File: src/rtl/sevenseg_scan_display.sv
// -----------------------------------------------------------------------------
// sevenseg_scan_display
//
// Multi-digit, time-multiplexed 7-segment driver for the R15 register view.
// A load strobe snapshots `value` and renders it into a digit buffer either
// directly as hex nibbles or, in decimal mode, through an iterative
// double-dabble converter (one shift step per clock, DATA_W steps). The
// buffer is only written as a whole, so a partial BCD result is never shown.
// A free-running prescaler steps the lit digit every REFRESH_DIV clocks.
//
// Parameters
//   DATA_W      width of the displayed value (4..16)
//   NUM_DIGITS  number of physical common-anode digits (1..8)
//   REFRESH_DIV clocks each digit stays lit (>= 2)
//
// Ports
//   clk       system clock, rising edge
//   rst_n     synchronous active-low reset
//   value     value to display, sampled on load
//   load      one-cycle snapshot strobe, ignored while busy
//   dec_mode  sampled with load: 0 = hex, 1 = unsigned decimal
//   busy      decimal conversion in progress
//   ovf       nonzero digit(s) exist above NUM_DIGITS and were truncated
//   seg       {g,f,e,d,c,b,a}, active-low, registered
//   an        digit enables, active-low one-hot, registered
//
// Optional feature
//   SEVENSEG_LZB_EN  when defined, digits above the most significant nonzero
//                    digit are blanked (seg = 7'h7F) while still strobed.
//                    Digit 0 is never blanked. The mask is captured at commit.
// -----------------------------------------------------------------------------
module sevenseg_scan_display #(
    parameter int DATA_W      = 8,
    parameter int NUM_DIGITS  = 4,
    parameter int REFRESH_DIV = 50000
) (
    input  logic                  clk,
    input  logic                  rst_n,
    input  logic [DATA_W-1:0]     value,
    input  logic                  load,
    input  logic                  dec_mode,
    output logic                  busy,
    output logic                  ovf,
    output logic [6:0]            seg,
    output logic [NUM_DIGITS-1:0] an
);

    localparam int BCD_DIGITS = (DATA_W + 2) / 3 + 1;
    localparam int BCD_W      = 4 * BCD_DIGITS;
    localparam int BUF_W      = 4 * NUM_DIGITS;
    localparam int HEX_EXT_W  = BUF_W + DATA_W;
    localparam int BCD_EXT_W  = BUF_W + BCD_W;
    localparam int CNT_W      = $clog2(DATA_W);
    localparam int PRE_W      = $clog2(REFRESH_DIV);
    localparam int IDX_W      = (NUM_DIGITS > 1) ? $clog2(NUM_DIGITS) : 1;

    localparam logic [CNT_W-1:0] LAST_STEP = CNT_W'(DATA_W - 1);
    localparam logic [PRE_W-1:0] PRE_LAST  = PRE_W'(REFRESH_DIV - 1);
    localparam logic [IDX_W-1:0] IDX_LAST  = IDX_W'(NUM_DIGITS - 1);

    typedef enum logic {
        IDLE,
        CONV
    } state_t;

    state_t state;
    state_t state_next;

    // Display buffer and blanking mask
    logic [NUM_DIGITS-1:0][3:0] digit_buf;
    logic [NUM_DIGITS-1:0]      blank_mask;

    // Double-dabble datapath
    logic [DATA_W-1:0] shreg;
    logic [DATA_W-1:0] shreg_next;
    logic [BCD_W-1:0]  bcd;
    logic [BCD_W-1:0]  bcd_adj;
    logic [BCD_W-1:0]  bcd_next;
    logic [CNT_W-1:0]  step;

    // Scan
    logic [PRE_W-1:0] prescale;
    logic [IDX_W-1:0] scan_idx;

    // Commit path
    logic [HEX_EXT_W-1:0] value_ext;
    logic [BCD_EXT_W-1:0] bcd_ext;
    logic [BUF_W-1:0]     hex_digits;
    logic [BUF_W-1:0]     dec_digits;
    logic [BUF_W-1:0]     commit_digits;
    logic                 hex_ovf;
    logic                 dec_ovf;
    logic                 commit_ovf;
    logic                 commit_en;
    logic                 start_conv;
    logic                 last_step;

    // -------------------------------------------------------------------------
    // Segment decode, active-low {g,f,e,d,c,b,a}
    // -------------------------------------------------------------------------
    function automatic logic [6:0] seg_decode(input logic [3:0] d);
        logic [6:0] s;
        unique case (d)
            4'h0: s = 7'h40;
            4'h1: s = 7'h79;
            4'h2: s = 7'h24;
            4'h3: s = 7'h30;
            4'h4: s = 7'h19;
            4'h5: s = 7'h12;
            4'h6: s = 7'h02;
            4'h7: s = 7'h78;
            4'h8: s = 7'h00;
            4'h9: s = 7'h10;
            4'hA: s = 7'h08;
            4'hB: s = 7'h03;
            4'hC: s = 7'h46;
            4'hD: s = 7'h21;
            4'hE: s = 7'h06;
            4'hF: s = 7'h0E;
        endcase
        return s;
    endfunction

    // -------------------------------------------------------------------------
    // Hex rendering: zero-extend so nibbles past DATA_W read as 0 and any bits
    // above the displayed digits land in the overflow reduction.
    // -------------------------------------------------------------------------
    always_comb begin
        value_ext  = HEX_EXT_W'(value);
        hex_digits = value_ext[BUF_W-1:0];
        hex_ovf    = |(value_ext >> BUF_W);
    end

    // -------------------------------------------------------------------------
    // One double-dabble step: add 3 to every BCD nibble >= 5, then shift the
    // {bcd, shreg} pair left by one.
    // -------------------------------------------------------------------------
    always_comb begin
        bcd_adj = bcd;
        for (int unsigned i = 0; i < BCD_DIGITS; i++) begin
            if (bcd[4*i +: 4] >= 4'd5) begin
                bcd_adj[4*i +: 4] = bcd[4*i +: 4] + 4'd3;
            end
        end
        {bcd_next, shreg_next} = {bcd_adj, shreg} << 1;
    end

    // Decimal commit uses the result of the step being taken this cycle.
    always_comb begin
        bcd_ext    = BCD_EXT_W'(bcd_next);
        dec_digits = bcd_ext[BUF_W-1:0];
        dec_ovf    = |(bcd_ext >> BUF_W);
    end

    always_comb begin
        start_conv    = (state == IDLE) && load && dec_mode;
        last_step     = (state == CONV) && (step == LAST_STEP);
        commit_en     = ((state == IDLE) && load && !dec_mode) || last_step;
        commit_digits = last_step ? dec_digits : hex_digits;
        commit_ovf    = last_step ? dec_ovf : hex_ovf;
    end

    // -------------------------------------------------------------------------
    // FSM: state register / next state / outputs
    // -------------------------------------------------------------------------
    always_ff @(posedge clk) begin
        if (!rst_n) begin
            state <= IDLE;
        end else begin
            state <= state_next;
        end
    end

    always_comb begin
        state_next = state;
        unique case (state)
            IDLE: if (load && dec_mode) state_next = CONV;
            CONV: if (step == LAST_STEP) state_next = IDLE;
        endcase
    end

    always_comb begin
        busy = (state == CONV);
    end

    // -------------------------------------------------------------------------
    // Conversion registers
    // -------------------------------------------------------------------------
    always_ff @(posedge clk) begin
        if (!rst_n) begin
            shreg <= '0;
            bcd   <= '0;
            step  <= '0;
        end else if (start_conv) begin
            shreg <= value;
            bcd   <= '0;
            step  <= '0;
        end else if (state == CONV) begin
            shreg <= shreg_next;
            bcd   <= bcd_next;
            step  <= step + CNT_W'(1);
        end
    end

    // -------------------------------------------------------------------------
    // Digit buffer and overflow flag, written only as a complete result
    // -------------------------------------------------------------------------
    always_ff @(posedge clk) begin
        if (!rst_n) begin
            digit_buf <= '0;
            ovf       <= 1'b0;
        end else if (commit_en) begin
            digit_buf <= commit_digits;
            ovf       <= commit_ovf;
        end
    end

`ifdef SEVENSEG_LZB_EN
    // Marks every digit whose own value and all digits above it are zero.
    // Digit 0 is excluded so a zero value still shows "0".
    function automatic logic [NUM_DIGITS-1:0] lead_zero_mask(
        input logic [NUM_DIGITS-1:0][3:0] d
    );
        logic [NUM_DIGITS-1:0] m;
        logic                  zero_above;
        int unsigned           i;
        m          = '0;
        zero_above = 1'b1;
        for (int unsigned k = 1; k < NUM_DIGITS; k++) begin
            i          = NUM_DIGITS - k;
            zero_above = zero_above & (d[i] == 4'd0);
            m[i]       = zero_above;
        end
        return m;
    endfunction

    always_ff @(posedge clk) begin
        if (!rst_n) begin
            blank_mask <= '0;
        end else if (commit_en) begin
            blank_mask <= lead_zero_mask(commit_digits);
        end
    end
`else
    always_comb begin
        blank_mask = '0;
    end
`endif

    // -------------------------------------------------------------------------
    // Refresh prescaler and scan index
    // -------------------------------------------------------------------------
    always_ff @(posedge clk) begin
        if (!rst_n) begin
            prescale <= '0;
            scan_idx <= '0;
        end else if (prescale == PRE_LAST) begin
            prescale <= '0;
            scan_idx <= (scan_idx == IDX_LAST) ? '0 : scan_idx + IDX_W'(1);
        end else begin
            prescale <= prescale + PRE_W'(1);
        end
    end

    // -------------------------------------------------------------------------
    // Registered pin outputs, one cycle behind scan index and buffer
    // -------------------------------------------------------------------------
    always_ff @(posedge clk) begin
        if (!rst_n) begin
            seg <= 7'h7F;
            an  <= '1;
        end else begin
            an  <= ~(NUM_DIGITS'(1) << scan_idx);
            seg <= blank_mask[scan_idx] ? 7'h7F : seg_decode(digit_buf[scan_idx]);
        end
    end

endmodule
File: config.mk
export PLATFORM = asap7
export DESIGN_NAME = sevenseg_scan_display
export DESIGN_NICKNAME = d
export VERILOG_FILES = /design/src/rtl/sevenseg_scan_display.sv
export SDC_FILE = /design/constraint.sdc
export NUM_CORES = 1
export LEC_CHECK = 0
export BUFFER_PORTS_ARGS = -buffer_cell BUFx2_ASAP7_75t_R
export CAP_MARGIN = 10
export CELL_PAD_IN_SITES_DETAIL_PLACEMENT = 1
export CELL_PAD_IN_SITES_GLOBAL_PLACEMENT = 1
export CORE_MARGIN = 1.2
export CORE_UTILIZATION = 44
export CORNER = WC
export CTS_BUF_LIST = BUFx16f_ASAP7_75t_R
export DETAILED_ROUTE_END_ITERATION = 8
export GPL_TIMING_DRIVEN = 0
export PLACE_DENSITY_LB_ADDON = 0.1
export REMOVE_ABC_BUFFERS = 1
export SETUP_SLACK_MARGIN = 30.0
export SKIP_CTS_REPAIR_TIMING = 1
export SYNTH_ARGS = -nofsm -noshare
export SYNTH_HDL_FRONTEND = slang
export SYNTH_SLANG_ARGS = --single-unit
File: constraint.sdc
# times in ps, capacitances in fF
create_clock -name clk -period 620 [get_ports clk]
set_input_delay 124 -clock clk [delete_from_list [all_inputs] [get_ports clk]]
set_output_delay 124 -clock clk [all_outputs]
set_load 2 [all_outputs]
==> results_dict.tcl, run 1 <==
set metrics [dict create \
    core_area_um2 124 \
    power_leakage_nw 786 \
    worstReg2RegStart "busy" \
    cap_viol_max_count 0 \
    holdWs_ps 88.2 \
    ys_seq_area_share_pct 37.8 \
    cts_tree "built" \
    via_per_inst 6.79 \
    path_clk_slew_ps 15 \
    switching_share_pct 23.2 \
    worstRegToRegCells 6 \
    final_nets 450 \
    ios 25 \
    setup_tns_ps 0 \
    syn_inst 444 \
    m2Wirelength_um 468 \
    portBuffers 23 \
    intPower_uw 220 \
    rsz0062_at_grt "false" \
    grt_usage_pct 6.58 \
    rr_endpoint "digit_buf[0]" \
    dr_wl_m4_um 45 \
    numCtsBuffers 9 \
    tightest_slew_ps 234 \
    syn2layout_area_growth_pct 8.31 \
    cts.sinks 73 \
    status "finished clean" \
    die_area_um2 188 \
    drt_iter0_markers 55 \
    hold_path.startpoint "digit_buf[0]" \
    layout_setup_ws_ps 55.5 \
    slew_violations 0 \
    ys_ff_latch 73 \
    finalSetupViolations 0 \
    crit_type "reg2out" \
    layoutNonFillerInstCount 525 \
    critPathLaunchType "flip-flop" \
    hold_depth 1 \
    switching_power_uw 66.6 \
    pwr-share-comb_pct 11.1 \
    placed_cells 509 \
    root_buffer "BUFx16f" \
    design_area_um2 61.0 \
    m3_length_um 449 \
    synth_cell_types 34 \
    power.share.clock_pct 46.7 \
    preCtsSetupSlack_ps 56.0 \
    worst_ep_required_time_ps 496 \
    dp_hpwl_um 728 \
    peakVddDrop_mv 3.06 \
    rows 41 \
    hold_class "reg2reg" \
    period_minus_slack_ps 565 \
    wirelength_um 992 \
    drive_gt1_share_pct 33.6 \
    power_uw 287 \
    fmax_mhz 1770 \
    die_h_um 13.7 \
    dpl-instance-area_um2 57.5 \
    final_antenna_net_count 0 \
    wl_per_cell_um 1.89 \
    drc 0 \
    gp_congestion 0.553 \
    arrival_ps 441 \
    drtPass1Iterations 4 \
    grt_pass1_wl_um 1620 \
    yosys_warnings 1 \
    cts_buffer_depth 2 \
    hold_viol 0 \
    pwr_density_cell_nw_per_um2 4710 \
    whs_endpoint "digit_buf[0]" \
    pwr-share-seq_pct 42.1 \
    avgSynthCellArea_um2 0.127 \
    vias 3566 \
    grt_max_degree 35 \
    min_period_over_period_pct 91.0 \
    htree_levels 3 \
    finClkSkew_ps 4.04 \
    final_util_pct 49.1 \
    initial_utilization_pct 45.3 \
    end_kind "output pin" \
    die_x_um 13.7 \
    grt_pass1_vias 3391 \
    overflow 0 \
    crit_path_max_fanout 18 \
    syn_area_um2 56.3 \
    diodes 0 \
    clk_latency_ps 65 \
    r2r_slack_ps 117 \
    slew_headroom_pct 26.9 \
]
## cell type report
class | count | area (um^2)
Fill cell | 793 | 63.4
Multi-Input combinational cell | 282 | 29.6
Clock inverter | 6 | 0.321
Inverter | 46 | 2.01
Timing Repair Buffer | 25 | 2.08
Clock buffer | 10 | 3.21
Sequential cell | 73 | 21.3
Tap cell | 82 | 2.39
Tie cell | 1 | 0.0437
## synthesized netlist by cell type, drive strengths merged
cell type	number	area, um^2
DFFHQN	73	21.3
INV	46	2.01
BUF	42	3.34
NAND2	41	3.59
AND2	31	2.83
OA211	31	3.62
AND3	24	2.20
NOR2	22	1.92
OR3	21	1.84
AO21	18	1.57
OA21	13	1.33
OR2	13	1.14
OAI21	9	1.05
AOI211	8	1.40
OR4	8	0.816
OAI22	7	1.02
XNOR2	7	1.12
AO22	6	0.787
AOI21	5	0.583
AO221	4	0.583
AOI22	3	0.437
XOR2	3	0.481
AO211	2	0.467
NAND3	2	0.321
AND4	1	0.102
MAJ	1	0.131
OA222	1	0.175
OR5	1	0.117
TIELO	1	0.0437
## cell families after synthesis
family          share of synthesized area [%]
other cells                            0.0777
flops                                    37.8
compound gates                           23.1
xor+xnor                                 2.85
fa+ha+maj                               0.233
simple gates                             26.4
buf+inv                                  9.50
## power by group through the flow
stage / sequential (mW) / clock [mW] / combinational (mW)
after floorplan: 0.124 / 0 / 0.0245
after global placement: 0.125 / 0 / 0.0304
after detailed placement: 0.124 / 0 / 0.0321
after CTS: 0.121 / 0.137 / 0.0322
after global routing: 0.121 / 0.141 / 0.0338
final: 0.121 / 0.134 / 0.0320
## layer usage
metal,track usage [%],vias up,share of wire [%]
M3,12.2,93,45
M2,15.8,1970,47
M5,2.65,0,2.9
M6,0,0,0
M7,0,-,0
M1,-,1477,-
M4,1.66,26,4.5
## worst max-delay path, cell delays in order (launching register included)
cell and delay (ps):
DFFHQNx2 121, BUFx10 61, BUFx10 46, INVx1 80, BUFx2 64
## worst max path at each step
stage | start | end | cells after the start
after CTS | busy | busy | 4
after global placement | busy | busy | 2
after global routing | busy | busy | 4
after floorplan | busy | digit_buf[0] | 4
after detailed placement | rst_n | bcd[10] | 4
final | busy | busy | 4
## registers in the layout, indices dropped and copies added, names as in the netlist
name,flops
shreg,8
step,3
digit_buf,16
bcd,16
busy,1
an,4
scan_idx,2
seg,7
prescale,16
## cells in the final DEF, fill, tap and decap left out, types with 9 or more instances in the layout
master	Yosys	routed
DFFHQNx1	73	72
INVx1	46	48
NAND2x1	41	41
OA211x2	31	31
AND2x2	29	29
BUFx2	39	23
NOR2x1	22	22
OR3x1	21	21
AO21x1	18	18
AND3x1	17	17
OR2x2	13	13
OA21x2	13	13
BUFx16f	0	10
OAI21x1	9	9
Power figures use the tool's default switching activity.
==> run 2, diff against run 1 <==
--- a/config.mk
+++ b/config.mk
@@ -6,11 +6,10 @@
 export NUM_CORES = 1
 export LEC_CHECK = 0
 export BUFFER_PORTS_ARGS = -buffer_cell BUFx2_ASAP7_75t_R
-export CAP_MARGIN = 10
 export CELL_PAD_IN_SITES_DETAIL_PLACEMENT = 1
 export CELL_PAD_IN_SITES_GLOBAL_PLACEMENT = 1
 export CORE_MARGIN = 1.2
-export CORE_UTILIZATION = 44
+export CORE_UTILIZATION = 49
 export CORNER = WC
 export CTS_BUF_LIST = BUFx16f_ASAP7_75t_R
 export DETAILED_ROUTE_END_ITERATION = 8
@@ -22,3 +21,4 @@
 export SYNTH_ARGS = -nofsm -noshare
 export SYNTH_HDL_FRONTEND = slang
 export SYNTH_SLANG_ARGS = --single-unit
+export TNS_END_PERCENT = 30
==> run 2 against run 1 <==
Effect of this change:
- first-iteration DRC count is 38% higher
- largest power group unchanged
- wire length down 0.81%
- flip-flop and latch count is the same
- via count rose by 0.73%
- fmax is 6.1% higher
- combinational power shrank 1%
- hold slack improved by 1.4 ps
- final area shrank 0.81%
- cell count decreased by 0.76%
- sequential power about the same
==> results_dict.tcl, run 2 (synthesized netlist as in run 1, its figures left out) <==
set metrics [dict create \
    hold_class "reg2reg" \
    dp_hpwl_um 716 \
    worstReg2RegStart "scan_idx[0]" \
    finClkSkew_ps 5.11 \
    grt_pass1_wl_um 1650 \
    initial_utilization_pct 50.3 \
    wl_per_cell_um 1.89 \
    die_x_um 13.1 \
    critPathLaunchType "input port" \
    hold_path.startpoint "digit_buf[0]" \
    final_util_pct 54.0 \
    path_clk_slew_ps 15 \
    peakVddDrop_mv 2.39 \
    fill_cells 778 \
    crit_type "in2reg" \
    power_leakage_nw 777 \
    status "finished clean" \
    min_period_over_period_pct 85.8 \
    htree_levels 3 \
    drt_iter0_markers 76 \
    gp_congestion 0.533 \
    final_nets 450 \
    cts_tree "built" \
    end_kind "flip-flop" \
    rsz0062_at_grt "false" \
    vias 3592 \
    via_per_inst 6.89 \
    hold_viol 0 \
    placed_cells 505 \
    worst_ep_required_time_ps 672 \
    syn2layout_area_growth_pct 7.43 \
    die_area_um2 172 \
    grt_usage_pct 7.16 \
    core_area_um2 112 \
    slew_headroom_pct 27.4 \
    overflow 0 \
    die_h_um 13.1 \
    finalSetupViolations 0 \
    clk_latency_ps 65 \
    drive_gt1_share_pct 33.6 \
    ios 25 \
    slew_violations 0 \
    grt_pass1_vias 3540 \
    crit_path_max_fanout 34 \
    reg.largest.list "bcd (16), digit_buf (16), prescale (16)" \
    drtPass1Iterations 4 \
    arrival_ps 584 \
    mostFrequentLayoutCells "DFFHQNx1 (72), INVx1 (48), NAND2x1 (41)" \
    numCtsBuffers 9 \
    fmax_mhz 1880 \
    pwr_density_cell_nw_per_um2 4600 \
    diodes 0 \
    final_common_cell "DFFHQNx1" \
    tightest_slew_ps 232 \
    rows 39 \
    cts.sinks 73 \
    portBuffers 23 \
    holdWs_ps 89.6 \
    root_buffer "BUFx16f" \
    cap_viol_max_count 0 \
    grt_max_degree 35 \
    wirelength_um 984 \
    critPathLaunch "rst_n" \
    period_minus_slack_ps 532 \
    cts_buffer_depth 2 \
    final_antenna_net_count 0 \
    drc 0 \
    layoutNonFillerInstCount 521 \
    power_uw 279 \
]
[run 2: cell count changes in the layout (fill, tap and decap cells not counted)]
cell,before,now
BUFx16f,10,9
INVx2,4,5
BUFx6f,0,2
BUFx10,2,0
[run 2: final timing paths]
path | slack [ps] | end | depth (start not counted)
min reg2reg | 90 | digit_buf[0] | 1
min | 90 | digit_buf[0] | 1
max reg2reg | 120 | seg[0] | 5
max | 88 | bcd[7] | 4
[run 2: layout make-up]
class	instances	area (um^2)	area share [%]
repair buffers	25	1.97	3.25
clock buffers	9	2.89	4.77
inverters	46	2.01	3.33
tie cells	1	0.0437	0.0723
well taps	78	2.27	3.76
multi-input cells	282	29.6	49.0
flip-flops and latches	73	21.3	35.2
clock inverters	7	0.379	0.627
[run 2: stage by stage]
step	cell area (um^2)	TNS, ps	worst slack (ps)
6_report	60.5	0	88.1
3_3_place_gp	56.9	-705	-62.7
3_5_place_dp	57.2	0	23.9
2_1_floorplan	53.0	0	56.7
4_1_cts	60.5	0	87.5
5_1_grt	60.5	0	68.2
[run 2: per-layer routing]
layer	GRT usage [%]	up-vias	wire length, um
M5	2.50	0	26
M2	16.7	1977	448
M1	-	1477	-
M3	13.9	112	464
M6	0	0	0
M7	0	-	0
M4	1.76	26	45
[run 2: critical path, cell delays in order]
cell and delay [ps]:
BUFx2 76, INVx1 132, NOR2x1 132, OA211x2 105
[run 2: power breakdown]
group,internal [mW],switching [mW],total (mW)
sequential,0.116,0.00454,0.121
combinational,0.0154,0.0157,0.0316
clock,0.0797,0.0461,0.126
